$ cat config.mk
export PLATFORM = asap7
export DESIGN_NAME = instr_aligner
export DESIGN_NICKNAME = d
export VERILOG_FILES = /design/src/rtl/instr_aligner.sv
export SDC_FILE = /design/constraint.sdc
export NUM_CORES = 1
export LEC_CHECK = 0
export BUFFER_PORTS_ARGS = -buffer_cell BUFx2_ASAP7_75t_R
export CAP_MARGIN = 20
export CORE_MARGIN = 0.5
export CORE_UTILIZATION = 51
export CORNER = TC
export CTS_CLUSTER_DIAMETER = 8
export DETAILED_ROUTE_END_ITERATION = 8
export GPL_TIMING_DRIVEN = 1
export PLACE_DENSITY = 0.87
export RECOVER_POWER = 100
export SYNTH_ARGS = -nofsm -noshare
export SYNTH_HDL_FRONTEND = slang
export SYNTH_SLANG_ARGS = --single-unit
$ cat constraint.sdc
# times in ps, capacitances in fF
create_clock -name clk_i -period 640 [get_ports clk_i]
set_input_delay 32 -clock clk_i [delete_from_list [all_inputs] [get_ports clk_i]]
set_output_delay 32 -clock clk_i [all_outputs]
set_load 2 [all_outputs]
$ cat src/rtl/instr_aligner.sv
// instr_aligner: splits 32-bit fetch words into instructions with PCs.
// Define ALIGNER_COMPRESSED_EN for RV32IC; default build is RV32I-only.
module instr_aligner #(
  parameter logic [31:0] RESET_PC = 32'h0000_0000
) (
  input  logic        clk_i,
  input  logic        rst_i,
  input  logic        fetch_valid_i,
  output logic        fetch_ready_o,
  input  logic [31:0] fetch_data_i,
  output logic        instr_valid_o,
  input  logic        instr_ready_i,
  output logic [31:0] instr_o,
  output logic [31:0] instr_pc_o,
  output logic        instr_is_c_o,
  input  logic        flush_i,
  input  logic [31:0] flush_pc_i
);

  logic [31:0] pc_q, pc_d;
  logic        kill;
  logic        ivalid, fready;
  logic [31:0] instr;
  logic        ihs;

  // Reset and flush squash every handshake in their cycle.
  assign kill          = rst_i | flush_i;
  assign instr_pc_o    = pc_q;
  assign instr_valid_o = ivalid & ~kill;
  assign fetch_ready_o = fready & ~kill;
  assign instr_o       = kill ? 32'h0 : instr;
  assign ihs           = instr_valid_o & instr_ready_i;

`ifdef ALIGNER_COMPRESSED_EN
  typedef enum logic [1:0] {
    M_PEND_C,
    M_STRADDLE,
    M_SKIP,
    M_DIRECT
  } mode_e;

  mode_e       mode;
  logic        fhs;
  logic [15:0] pend_q, pend_d;
  logic        pend_valid_q, pend_valid_d;
  logic        skip_q, skip_d;
  logic        pend_w, lo_c;

  assign fhs          = fetch_valid_i & fetch_ready_o;
  assign pend_w       = pend_q[1:0] == 2'b11;
  assign lo_c         = fetch_data_i[1:0] != 2'b11;
  assign instr_is_c_o = ~kill & (instr_o[1:0] != 2'b11);

  always_comb begin
    mode = M_DIRECT;
    unique case (1'b1)
      pend_valid_q & ~pend_w:  mode = M_PEND_C;
      pend_valid_q & pend_w:   mode = M_STRADDLE;
      ~pend_valid_q & skip_q:  mode = M_SKIP;
      ~pend_valid_q & ~skip_q: mode = M_DIRECT;
    endcase
  end

  always_comb begin
    ivalid = 1'b0;
    fready = 1'b0;
    instr  = 32'h0;
    unique case (mode)
      M_PEND_C: begin
        ivalid = 1'b1;
        instr  = {16'h0, pend_q};
      end
      M_STRADDLE: begin
        ivalid = fetch_valid_i;
        fready = instr_ready_i;
        instr  = {fetch_data_i[15:0], pend_q};
      end
      M_SKIP: begin
        fready = 1'b1;
      end
      M_DIRECT: begin
        ivalid = fetch_valid_i;
        fready = instr_ready_i;
        instr  = lo_c ? {16'h0, fetch_data_i[15:0]}
                      : fetch_data_i;
      end
    endcase
  end

  always_comb begin
    pc_d         = pc_q;
    pend_d       = pend_q;
    pend_valid_d = pend_valid_q;
    skip_d       = skip_q;
    if (flush_i) begin
      pc_d         = flush_pc_i;
      pend_valid_d = 1'b0;
      skip_d       = flush_pc_i[1];
    end else begin
      unique case (mode)
        M_PEND_C: begin
          if (ihs) begin
            pend_valid_d = 1'b0;
            pc_d         = pc_q + 32'd2;
          end
        end
        M_STRADDLE: begin
          // Buffer drains and refills in the same beat.
          if (ihs) begin
            pend_d = fetch_data_i[31:16];
            pc_d   = pc_q + 32'd4;
          end
        end
        M_SKIP: begin
          if (fhs) begin
            pend_d       = fetch_data_i[31:16];
            pend_valid_d = 1'b1;
            skip_d       = 1'b0;
          end
        end
        M_DIRECT: begin
          if (ihs && lo_c) begin
            pend_d       = fetch_data_i[31:16];
            pend_valid_d = 1'b1;
            pc_d         = pc_q + 32'd2;
          end else if (ihs) begin
            pc_d = pc_q + 32'd4;
          end
        end
      endcase
    end
  end

  always_ff @(posedge clk_i) begin
    if (rst_i) begin
      pend_q       <= 16'h0;
      pend_valid_q <= 1'b0;
      skip_q       <= RESET_PC[1];
    end else begin
      pend_q       <= pend_d;
      pend_valid_q <= pend_valid_d;
      skip_q       <= skip_d;
    end
  end
`else
  logic unused_flush_lsb;

  assign unused_flush_lsb = ^flush_pc_i[1:0];
  assign instr_is_c_o     = 1'b0;
  assign ivalid           = fetch_valid_i;
  assign fready           = instr_ready_i;
  assign instr            = fetch_data_i;

  always_comb begin
    pc_d = pc_q;
    if (flush_i) begin
      pc_d = {flush_pc_i[31:2], 2'b00};
    end else if (ihs) begin
      pc_d = pc_q + 32'd4;
    end
  end
`endif

  always_ff @(posedge clk_i) begin
    if (rst_i) pc_q <= RESET_PC;
    else       pc_q <= pc_d;
  end

endmodule

[Word level (Yosys, flattened, before mapping)]
Index checks and enable logic that the tools add are counted.
Storage, ports and cells
  output and inout port bits: 67
  bits in registers: 32
Operators by class
  add/subtract/negate cells: 1
  multiplexer cells: 3
  reductions and logical operators: 2
  bitwise operators: 5
Operators with widths (number)
  two-way mux 32 bit: 3
  adder 32 x 3 -> 32 bit, second input constant: 1
  bitwise AND 1 bit: 3
  nonzero test 2 bit: 1
  OR reduction 2 bit: 1
  inverter 1 bit: 1
  bitwise OR 1 bit: 1

[Logic depth before layout (Yosys ltp)]
Gate-level depths: netlist of run 1.
  depth in word-level cells: 6
  depth in mapped cells: 7
  gate-level depth less buffers: 5

[Least setup slack after synthesis of run 1]
Ideal clock, no wire load.
  path type: register -> register
  start point: register pc_q[5] (netlist: instr_pc_o[5])
  end point: register pc_q[22] (netlist: instr_pc_o[22])
  path buffers: 2
  period minus slack after synthesis: 300.7 ps
  required time: 633.2 ps
  setup time: 6.8 ps
  stages on the path, launching flop included: 8
  data arrival time: 293.9 ps
  path slack: 339.3 ps
  path through: DFFHQNx1 -> OR5x1 -> BUFx3 -> OR4x1 -> BUFx6f -> OR2x2 -> OR4x1 -> AO33x2
On the way
  cells in the longest elaborated chain, start to end: 3
Ends and longest elaborated chain
  from (decl): line 20  | logic [31:0] pc_q, pc_d;
  from (signal assigned): line 166  | else pc_q <= pc_d;
  adder 32 x 3 -> 32 bit: line 159  | pc_d = pc_q + 32'd4;
  two-way mux 32 bit: line 158  | end else if (ihs) begin
  two-way mux 32 bit: line 156  | if (flush_i) begin
No other way between the ends. The select of a mux whose other input is x is not followed.
A chain may end at the register's enable or synchronous reset.

[Worst setup path after layout of run 1]
Ends and elaborated chain as after synthesis.

==> results of run 1 <==
==> cell families after synthesis <==
kind of cell,share of synthesized area [%]
compound gates,19.5
xor+xnor,3.77
buf+inv,10.4
flops,25.7
other cells,0.128
simple gates,40.5
==> report_power, final <==
part	leakage, uW	switching (uW)	total (uW)	internal [uW]
combinational	0.0316	18.6	40.8	22.1
sequential	0.00678	4.41	63.3	58.9
clock	0.000477	18.4	29.4	11.0
total	0.0388	41.4	133	92.1
==> per-layer routing <==
layer	vias up	track usage (%)	routed length (um)
M5	0	3.80	32
M1	1287	-	-
M4	57	3.89	105
M6	0	0	0
M3	271	22.5	374
M7	-	0	0
M2	1610	26.4	284
==> cells in the mapped netlist, types with 8 or more instances <==
cell type / number / area share, %
OR5x1: 8 / 2.7
AND3x1: 10 / 2.6
NOR2x1: 14 / 3.6
DFFHQNx1: 30 / 26
AND2x2: 47 / 12
AO21x1: 10 / 2.6
OR3x1: 18 / 4.6
XNOR2x2: 8 / 3.8
OA21x2: 13 / 3.9
OA211x2: 12 / 4.1
BUFx2: 23 / 4.9
INVx1: 37 / 4.8
OR4x1: 17 / 5.1
NAND2x1: 8 / 2.1
OR2x2: 13 / 3.3
==> worst max-delay path by stage <==
stage	from	end	slack (ps)	cells after the start
floorplan	instr_pc_o[5]$_SDFFE_PP0P_	instr_pc_o[22]$_SDFFE_PP0P_	339	7
global placement	flush_i	instr_pc_o[6]$_SDFFE_PP0P_	265	5
detailed placement	flush_i	instr_pc_o[6]$_SDFFE_PP0P_	262	5
CTS	instr_pc_o[5]$_SDFFE_PP0P_	instr_pc_o[22]$_SDFFE_PP0P_	305	5
global route	instr_pc_o[5]$_SDFFE_PP0P_	instr_pc_o[22]$_SDFFE_PP0P_	298	5
finish	instr_pc_o[5]$_SDFFE_PP0P_	instr_pc_o[22]$_SDFFE_PP0P_	302	5
==> metrics by stage <==
step / std cells / hold WS [ps] / setup slack, ps / area [um^2]
2_1_floorplan: 308 / 38.3 / 339 / 34.1
3_5_place_dp: 474 / 57.7 / 262 / 43.6
5_1_grt: 484 / 0.00480 / 298 / 44.3
6_report: 484 / 1.15 / 302 / 44.3
3_3_place_gp: 474 / 56.8 / 265 / 43.6
4_1_cts: 483 / 0.280 / 305 / 44.2
==> layout by cell type, fill, tap and decap left out, drive strengths merged <==
cell type	synthesis	layout
DFFHQN	30	30
OAI21	5	5
AO21	10	10
AOI21	5	5
AO221	1	1
AOI22	2	2
OR5	8	8
NAND2	8	8
TIELO	1	3
AND5	4	4
OR3	18	18
OA222	1	1
AO33	1	1
NOR3	4	4
AND2	47	47
BUF	25	141
OA31	1	1
AO32	3	3
XNOR2	8	8
AND3	10	10
NOR2	14	14
OA21	13	13
OR2	13	13
AO22	2	2
INV	37	37
OA211	12	12
OAI22	2	2
AND4	4	4
OR4	17	17
==> tightest hold or removal path, delay by kind of cell <==
| family | cells | cell delay (ps) |
|---|---|---|
| and+or+nand+nor | 1 | 10 |
| buffers and inverters | 1 | 15 |
| AOI/OAI and AO/OA | 1 | 10 |
==> area by class of cell <==
class / count / area share (%)
multi-input combinational: 213 / 49.1
timing repair buffer: 134 / 22.1
sequential: 30 / 19.8
tap: 60 / 3.95
inverter: 37 / 3.66
clock buffer: 7 / 1.15
tie: 3 / 0.296
==> impl_metrics.env, run 1 <==
export IMPL_yosys_warnings=1
export IMPL_crit_path_max_incr_delay_ps=74
export IMPL_clock_path_buffers=2
export IMPL_finClkSkew_ps=3.93
export IMPL_yosysSeqAreaShare_pct=25.7
export IMPL_hold_path_class="in2reg"
export IMPL_areaGrowthSynthToFinish_pct=30.0
export IMPL_cts_setup_buffers=0
export IMPL_grt_pass1_vias=3024
export IMPL_tritoncts="done"
export IMPL_fillers=393
export IMPL_finalCritPeriodShare_pct=52.7
export IMPL_path_buf_inv=0
export IMPL_cts_resized_gates=0
export IMPL_vias=3225
export IMPL_crit_family="simple AND/OR/NAND/NOR gates"
export IMPL_dr_first_iter_drc_count=72
export IMPL_synth_distinct_cells=31
export IMPL_grt_overflow_total=0
export IMPL_initial_core_util_pct=51.9
export IMPL_async_reset_ff_share_pct=0
export IMPL_cap_violations=0
export IMPL_cts_buffers=5
export IMPL_reg2reg_slack_ps=302
export IMPL_multiInputGateArea_um2=21.7
export IMPL_path_cells="OR5x1 > OR4x1 > OR2x2 > OR4x1 > AO33x2"
export IMPL_htreeDepth=2
export IMPL_finalSetupViolations=0
export IMPL_required_ps=688
export IMPL_critPathLaunchType="flop"
export IMPL_ff_latch_area_um2=8.75
export IMPL_largest_reg_flops=30
export IMPL_pin_count=136
export IMPL_syn_area_um2=34.1
export IMPL_syn_inst=306
export IMPL_final_hold_viol_count=0
export IMPL_drc_errors=0
export IMPL_grt_usage_pct=11.7
export IMPL_drv_slew=0
export IMPL_row_count=30
export IMPL_timing_fmax_ghz=2.96
export IMPL_die_w_um=9.17
export IMPL_place_gp_congestion=0.531
export IMPL_leakage_uw=0.0388
export IMPL_worstSetupPathType="reg2reg"
export IMPL_grt_max_degree=41
export IMPL_cp_slowest_cell="OR4x1"
export IMPL_ant_nets=0
export IMPL_relSlewSlack_pct=31.0
export IMPL_rsz0062_at_grt="false"
export IMPL_status="completed"
export IMPL_finalCriticalPeriod_ps=338
export IMPL_wirelength_um=797
export IMPL_total_power_uw=133
export IMPL_vdd_drop_max_uv=783
export IMPL_hold_depth=3
export IMPL_hold_path_end="instr_pc_o[25]$_SDFFE_PP0P_"
export IMPL_r2r_end="instr_pc_o[22]$_SDFFE_PP0P_"
export IMPL_hpwl_um=606
export IMPL_insertion_delay_ps=50
export IMPL_arrival_ps=386
export IMPL_hp_start="flush_pc_i[25]"
export IMPL_die_y_um=9.17
export IMPL_path_common_cell="OR4x1"
export IMPL_path_clk_slew_ps=28
export IMPL_grt_pass1_wl_um=1300
export IMPL_viasPerCell=6.66
export IMPL_synth_seq_cells=30
export IMPL_drtPass1Iterations=4
export IMPL_diodes=0
export IMPL_fin_util_pct=67.5
export IMPL_dieArea_um2=84.1
export IMPL_cts_root_buf="BUFx2"
export IMPL_avgRoutedWirePerCell_um=1.65
export IMPL_io_buffers=130
export IMPL_rr_startpoint="instr_pc_o[5]$_SDFFE_PP0P_"
export IMPL_yosys_most_used_dff="DFFHQNx1"
export IMPL_coreArea_um2=65.6
export IMPL_clock_sinks=30
export IMPL_end_kind="flop"
export IMPL_finalSetupTns_ps=0
export IMPL_drive_above_1_share_pct=55.9
export IMPL_nNetsFinal=493
export IMPL_ff2ff_path_depth=5
export IMPL_tightest_slew_ps=221
export IMPL_critPathMaxFanout=10
export IMPL_ctsHoldBuffers=2
export IMPL_power_density_mw_per_mm2=3020
export IMPL_avgSynthCellArea_um2=0.111
No activity file was read; power rests on OpenSTA's default activity.
==> run 2: changes to the inputs <==
--- a/config.mk
+++ b/config.mk
@@ -5,15 +5,16 @@
 export SDC_FILE = /design/constraint.sdc
 export NUM_CORES = 1
 export LEC_CHECK = 0
+export ABC_AREA = 1
 export BUFFER_PORTS_ARGS = -buffer_cell BUFx2_ASAP7_75t_R
 export CAP_MARGIN = 20
 export CORE_MARGIN = 0.5
-export CORE_UTILIZATION = 51
+export CORE_UTILIZATION = 45
 export CORNER = TC
 export CTS_CLUSTER_DIAMETER = 8
 export DETAILED_ROUTE_END_ITERATION = 8
 export GPL_TIMING_DRIVEN = 1
-export PLACE_DENSITY = 0.87
+export PLACE_DENSITY = 0.79
 export RECOVER_POWER = 100
 export SYNTH_ARGS = -nofsm -noshare
 export SYNTH_HDL_FRONTEND = slang
==> constraint.sdc (replaced) <==
# times in ps, capacitances in fF
create_clock -name clk_i -period 310 [get_ports clk_i]
set_input_delay 15.5 -clock clk_i [delete_from_list [all_inputs] [get_ports clk_i]]
set_output_delay 15.5 -clock clk_i [all_outputs]
set_load 2 [all_outputs]
==> impl_metrics.env, run 2 <==
export IMPL_synth_distinct_cells=27
export IMPL_finClkSkew_ps=4.40
export IMPL_worstSetupPathType="reg2reg"
export IMPL_syn_area_um2=41.0
export IMPL_synth_comb_area_leader="simple AND/OR/NAND/NOR gates"
export IMPL_synth_simple_area_share_pct=41.0
export IMPL_drc_errors=0
export IMPL_grt_max_degree=34
export IMPL_dieArea_um2=111
export IMPL_hold_path_class="in2reg"
export IMPL_dr_first_iter_drc_count=37
export IMPL_cap_violations=0
export IMPL_ys_top_cells_by_area="DFFHQNx1, NAND2x1, AND2x2"
export IMPL_crit_path_max_incr_delay_ps=72
export IMPL_areaGrowthSynthToFinish_pct=30.0
export IMPL_final_cell_mix="BUFx2, NAND2x1, AND2x2"
export IMPL_critPathMaxFanout=6
export IMPL_htreeDepth=2
export IMPL_total_power_uw=322
export IMPL_die_y_um=10.6
export IMPL_synth_top_cell_by_area="DFFHQNx1"
export IMPL_coreArea_um2=89.8
export IMPL_hpwl_um=778
export IMPL_grt_pass1_vias=3662
export IMPL_final_common_cell="BUFx2"
export IMPL_synth_compound_area_share_pct=28.3
export IMPL_finalCritPeriodShare_pct=92.0
export IMPL_viasPerCell=6.22
export IMPL_drv_slew=0
export IMPL_place_gp_congestion=0.654
export IMPL_clock_sinks=30
export IMPL_critPathLaunchType="flop"
export IMPL_vdd_drop_max_uv=2190
export IMPL_yosysSeqAreaShare_pct=21.3
export IMPL_ant_nets=0
export IMPL_synth_adder_area_share_pct=0
export IMPL_hold_depth=4
export IMPL_leakage_uw=0.0444
export IMPL_fin_cells=595
export IMPL_grt_pass1_wl_um=1560
export IMPL_fin_area_um2=53.3
export IMPL_grt_usage_pct=10.7
export IMPL_power_density_mw_per_mm2=6030
export IMPL_drtPass1Iterations=3
export IMPL_finalSetupViolations=0
export IMPL_yosys_warnings=1
export IMPL_io_buffers=130
export IMPL_drive_above_1_share_pct=48.4
export IMPL_die_w_um=10.6
export IMPL_relSlewSlack_pct=49.2
export IMPL_cts_root_buf="BUFx2"
export IMPL_end_kind="flop"
export IMPL_wirelength_um=949
export IMPL_initial_core_util_pct=45.7
export IMPL_cp_depth=8
export IMPL_path_clk_slew_ps=30
export IMPL_synth_top_area_share_pct=21.3
export IMPL_rsz0062_at_grt="false"
export IMPL_cts_buffers=5
export IMPL_clock_path_buffers=2
export IMPL_path_cells="NOR2x2 > NAND2x1 > NOR2x1 > AND2x2 > NAND2x1 > AND2x2 > OAI21x1 > AOI21x1"
export IMPL_syn_inst=383
export IMPL_async_reset_ff_share_pct=0
export IMPL_tightest_slew_ps=163
export IMPL_setup_slack_ps=24.8
export IMPL_vias=3699
export IMPL_timing_fmax_ghz=3.51
export IMPL_final_hold_viol_count=0
export IMPL_fillers=549
export IMPL_path_buf_inv=0
export IMPL_synth_xor_area_share_pct=1.17
export IMPL_arrival_ps=322
export IMPL_grt_overflow_total=0
export IMPL_synth_seq_cells=30
export IMPL_diodes=0
export IMPL_pin_count=136
export IMPL_status="completed"
export IMPL_placed_cell_area_um2=51.7
export IMPL_pre_cts_ws_ps=31.3
export IMPL_avgSynthCellArea_um2=0.107
export IMPL_avgRoutedWirePerCell_um=1.59
export IMPL_finalSetupTns_ps=0
export IMPL_ff2ff_path_depth=8
export IMPL_yosys_most_used_dff="DFFHQNx1"
export IMPL_crit_family="simple AND/OR/NAND/NOR gates"
export IMPL_synth_most_common_cell="NAND2x1"
export IMPL_nNetsFinal=593
export IMPL_cp_slowest_cell="DFFHQNx1"
export IMPL_tritoncts="done"
export IMPL_synth_common_cells="NAND2x1, AND2x2, NOR2x1, INVx1, AOI21x1"
export IMPL_place_inst=572
export IMPL_finalCriticalPeriod_ps=285
export IMPL_largest_reg_flops=30
export IMPL_insertion_delay_ps=51
export IMPL_row_count=35
export IMPL_required_ps=347
==> run 2: cell types whose count changed after synthesis, sizes merged, moves of 8 or more <==
cell / previous run / this run
OR4: 17 / 1
AND3: 10 / 2
AOI21: 5 / 32
XNOR2: 8 / 0
OR5: 8 / 0
OR2: 13 / 1
AO21: 10 / 18
OA21: 13 / 30
OAI21: 5 / 20
NAND2: 8 / 72
OR3: 18 / 1
NOR2: 14 / 49
==> run 2: routing by layer <==
layer / up-vias / track usage, % / wire (um)
M6: 0 / 0 / 0
M7: - / 0 / 0
M3: 260 / 20.5 / 434
M1: 1493 / - / -
M5: 0 / 4.21 / 64
M2: 1829 / 24.6 / 349
M4: 117 / 2.82 / 101
==> run 2: timing repair <==
item | CTS | global route
hold endpoints to repair | 11 | 3
hold buffers | 12 | 3
setup endpoints to repair | 0 | 0
gates resized for setup | 0 | 0
setup buffers | 0 | 0
==> run 2: cell type report <==
type / count / area, um^2 / area share [%]
sequential: 30 / 8.75 / 16.4
tie: 3 / 0.131 / 0.246
inverter: 39 / 1.74 / 3.25
clock buffer: 8 / 0.758 / 1.42
timing repair buffer: 152 / 11.1 / 20.9
multi-input combinational: 293 / 28.8 / 54.0
tap: 70 / 2.04 / 3.83
==> run 2: path summary, 6_finish.rpt <==
check | slack [ps] | from | end
setup / recovery | 25 | instr_pc_o[2]$_SDFFE_PP0P_ | instr_pc_o[19]$_SDFFE_PP0P_
hold / removal | 2 | flush_pc_i[26] | instr_pc_o[26]$_SDFFE_PP0P_
hold reg to reg | 78 | instr_pc_o[3]$_SDFFE_PP0P_ | instr_pc_o[3]$_SDFFE_PP0P_
setup reg to reg | 25 | instr_pc_o[2]$_SDFFE_PP0P_ | instr_pc_o[19]$_SDFFE_PP0P_
==> run 2: cell families (layout without fill, tap and decap cells) <==
group	count (synthesis)	after routing
buffers and inverters	59	199
and+or+nand+nor	183	183
AOI/OAI and AO/OA	107	107
other	1	3
xor gates and xnor gates	3	3
DFF	30	30
==> run 2: worst min-delay path, cell delays in order <==
cell	delay, ps
BUFx2	15
OA21x2	23
OAI21x1	7
AOI21x1	8
==> run 2: through the flow <==
| stage | hold slack, ps | utilization, % |
|---|---|---|
| global route | 0.971 | 59.4 |
| floorplan | 22.2 | - |
| global placement | 41.4 | 57.5 |
| detailed placement | 42.6 | 57.5 |
| finish | 2.27 | 59.4 |
| CTS | 0.0592 | 59.4 |
==> run 2: where the power goes <==
| group | internal [uW] | leakage [uW] | switching [uW] |
|---|---|---|---|
| registers | 123 | 0.00676 | 9.19 |
| clock network | 38.8 | 0.000853 | 41.2 |
| logic | 53.3 | 0.0368 | 56.7 |
==> run 3: changes to the inputs <==
--- a/config.mk
+++ b/config.mk
@@ -9,12 +9,12 @@
 export BUFFER_PORTS_ARGS = -buffer_cell BUFx2_ASAP7_75t_R
 export CAP_MARGIN = 20
 export CORE_MARGIN = 0.5
-export CORE_UTILIZATION = 45
+export CORE_UTILIZATION = 54
 export CORNER = TC
 export CTS_CLUSTER_DIAMETER = 8
 export DETAILED_ROUTE_END_ITERATION = 8
 export GPL_TIMING_DRIVEN = 1
-export PLACE_DENSITY = 0.79
+export PLACE_DENSITY = 0.88
 export RECOVER_POWER = 100
 export SYNTH_ARGS = -nofsm -noshare
 export SYNTH_HDL_FRONTEND = slang
==> constraint.sdc (replaced) <==
# times in ps, capacitances in fF
create_clock -name clk_i -period 350 [get_ports clk_i]
set_input_delay 35 -clock clk_i [delete_from_list [all_inputs] [get_ports clk_i]]
set_output_delay 35 -clock clk_i [all_outputs]
set_load 2 [all_outputs]
==> impl_metrics.env, run 3 (synthesis results as in run 2) <==
export IMPL_tightest_slew_ps=217
export IMPL_io_buffers=130
export IMPL_arrival_ps=339
export IMPL_place_gp_congestion=0.581
export IMPL_sw_frac_of_total_pct=33.1
export IMPL_r2r_end="instr_pc_o[26]$_SDFFE_PP0P_"
export IMPL_leakage_uw=0.0433
export IMPL_ant_nets=0
export IMPL_cp_slowest_cell="DFFHQNx1"
export IMPL_required_ps=386
export IMPL_path_cells="NOR2x1 > NAND2x1 > NOR2x1 > AND2x2 > NAND2x1 > AND2x2 > OAI21x1 > AOI21x1"
export IMPL_crit_family="simple AND/OR/NAND/NOR gates"
export IMPL_intPower_uw=188
export IMPL_vias=3664
export IMPL_pre_cts_ws_ps=68.7
export IMPL_p_seq_share_pct=41.4
export IMPL_drtPass1Iterations=3
export IMPL_finClkSkew_ps=4.60
export IMPL_reg2reg_slack_ps=47
export IMPL_relSlewSlack_pct=32.1
export IMPL_cts_resized_gates=0
export IMPL_hpwl_um=745
export IMPL_clock_sinks=30
export IMPL_path_buf_inv=0
export IMPL_path_clk_slew_ps=29
export IMPL_cts_root_buf="BUFx2"
export IMPL_htreeDepth=2
export IMPL_hold_slack_ps=5.35
export IMPL_diodes=0
export IMPL_placed_cell_area_um2=51.4
export IMPL_nNetsFinal=578
export IMPL_rr_startpoint="instr_pc_o[2]$_SDFFE_PP0P_"
export IMPL_finalCriticalPeriod_ps=303
export IMPL_largest_reg_flops=30
export IMPL_areaGrowthSynthToFinish_pct=26.7
export IMPL_cap_violations=0
export IMPL_hold_path_class="in2reg"
export IMPL_ctsHoldBuffers=0
export IMPL_viasPerCell=6.38
export IMPL_finalSetupTns_ps=0
export IMPL_cp_depth=8
export IMPL_worstSetupStartpoint="instr_pc_o[2]$_SDFFE_PP0P_"
export IMPL_cts_buffers=5
export IMPL_final_hold_viol_count=0
export IMPL_avgRoutedWirePerCell_um=1.60
export IMPL_clock_path_buffers=2
export IMPL_die_w_um=9.72
export IMPL_grt_pass1_vias=3738
export IMPL_grt_usage_pct=12.1
export IMPL_ff2ff_path_depth=8
export IMPL_setup_slack_ps=47.5
export IMPL_dieArea_um2=94.4
export IMPL_wl_m3_um=445
export IMPL_p_comb_share_pct=33.5
export IMPL_dr_wl_m4_um=95
export IMPL_grt_pass1_wl_um=1540
export IMPL_critPathMaxFanout=6
export IMPL_power_density_mw_per_mm2=5410
export IMPL_drv_slew=0
export IMPL_setup_worst_path_end="instr_pc_o[26]$_SDFFE_PP0P_"
export IMPL_tritoncts="done"
export IMPL_dr_first_iter_drc_count=40
export IMPL_coreArea_um2=74.6
export IMPL_wirelength_um=917
export IMPL_cts_setup_buffers=0
export IMPL_row_count=32
export IMPL_timing_fmax_ghz=3.31
export IMPL_end_kind="flop"
export IMPL_wirelength_m2_um=316
export IMPL_grt_overflow_total=0
export IMPL_critPathLaunchType="flop"
export IMPL_rsz0062_at_grt="false"
export IMPL_fin_area_um2=52.0
export IMPL_grt_max_degree=34
export IMPL_finalSetupViolations=0
export IMPL_finalCritPeriodShare_pct=86.4
export IMPL_initial_core_util_pct=55.0
export IMPL_insertion_delay_ps=51
export IMPL_clkPwrFrac_pct=25.0
export IMPL_drive_above_1_share_pct=46.7
export IMPL_worstSetupPathType="reg2reg"
export IMPL_vdd_drop_max_uv=1930
export IMPL_pin_count=136
export IMPL_final_common_cell="BUFx2"
export IMPL_fillers=443
export IMPL_p_switching_uw=93.2
export IMPL_status="completed"
export IMPL_drc_errors=0
export IMPL_crit_path_max_incr_delay_ps=68
export IMPL_final_cell_mix="BUFx2, NAND2x1, AND2x2"
export IMPL_die_y_um=9.72
[run 3: cell types whose count changed in the layout (fill, tap and decap cells not counted), sizes merged]
cell	delta
BUF	-15
[run 3: power by group through the flow]
| stage | registers [uW] | clock network [uW] | logic [uW] |
|---|---|---|---|
| global route | 117 | 73.1 | 98.6 |
| global placement | 121 | 0 | 93.3 |
| floorplan | 120 | 0 | 66.9 |
| finish | 117 | 70.4 | 94.3 |
| CTS | 117 | 70.6 | 94.8 |
| detailed placement | 121 | 0 | 94.5 |
[run 3: area by class of cell]
class / instances / area (um^2) / area share [%]
multi-input cells: 293 / 28.7 / 55.2
flip-flops and latches: 30 / 8.75 / 16.8
clock buffers: 8 / 0.758 / 1.46
tie cells: 3 / 0.131 / 0.252
repair buffers: 137 / 10.0 / 19.3
inverters: 39 / 1.74 / 3.34
well taps: 64 / 1.87 / 3.59
[run 3: through the flow]
step	util (%)	power [uW]	cells
6_report	69.7	281	574
4_1_cts	69.9	282	573
3_3_place_gp	68.9	214	565
2_1_floorplan	-	187	385
5_1_grt	69.7	289	574
3_5_place_dp	68.9	216	565
[run 3: worst min-delay path by stage]
| stage | startpoint | endpoint | slack [ps] | cells past startpoint |
|---|---|---|---|---|
| 2_1_floorplan | flush_pc_i[7] | instr_pc_o[7]$_SDFFE_PP0P_ | 42 | 2 |
| 3_5_place_dp | flush_pc_i[7] | instr_pc_o[7]$_SDFFE_PP0P_ | 60 | 3 |
| 5_1_grt | flush_pc_i[3] | instr_pc_o[3]$_SDFFE_PP0P_ | 6 | 3 |
| 6_report | flush_pc_i[15] | instr_pc_o[15]$_SDFFE_PP0P_ | 5 | 3 |
| 3_3_place_gp | flush_pc_i[7] | instr_pc_o[7]$_SDFFE_PP0P_ | 60 | 3 |
| 4_1_cts | flush_pc_i[7] | instr_pc_o[7]$_SDFFE_PP0P_ | 0.6 | 3 |
[run 3: worst min-delay path, stage by stage]
cell	delay, ps
BUFx2	16
AOI22x1	11
AOI21x1	10
[run 3: per-layer routing]
metal / up-vias / track usage [%] / part of all wire, %
M1: 1463 / - / -
M7: - / 0 / 0
M5: 0 / 4.92 / 6.5
M6: 0 / 0 / 0
M2: 1846 / 24.5 / 34
M3: 259 / 24.9 / 49
M4: 96 / 4.10 / 10
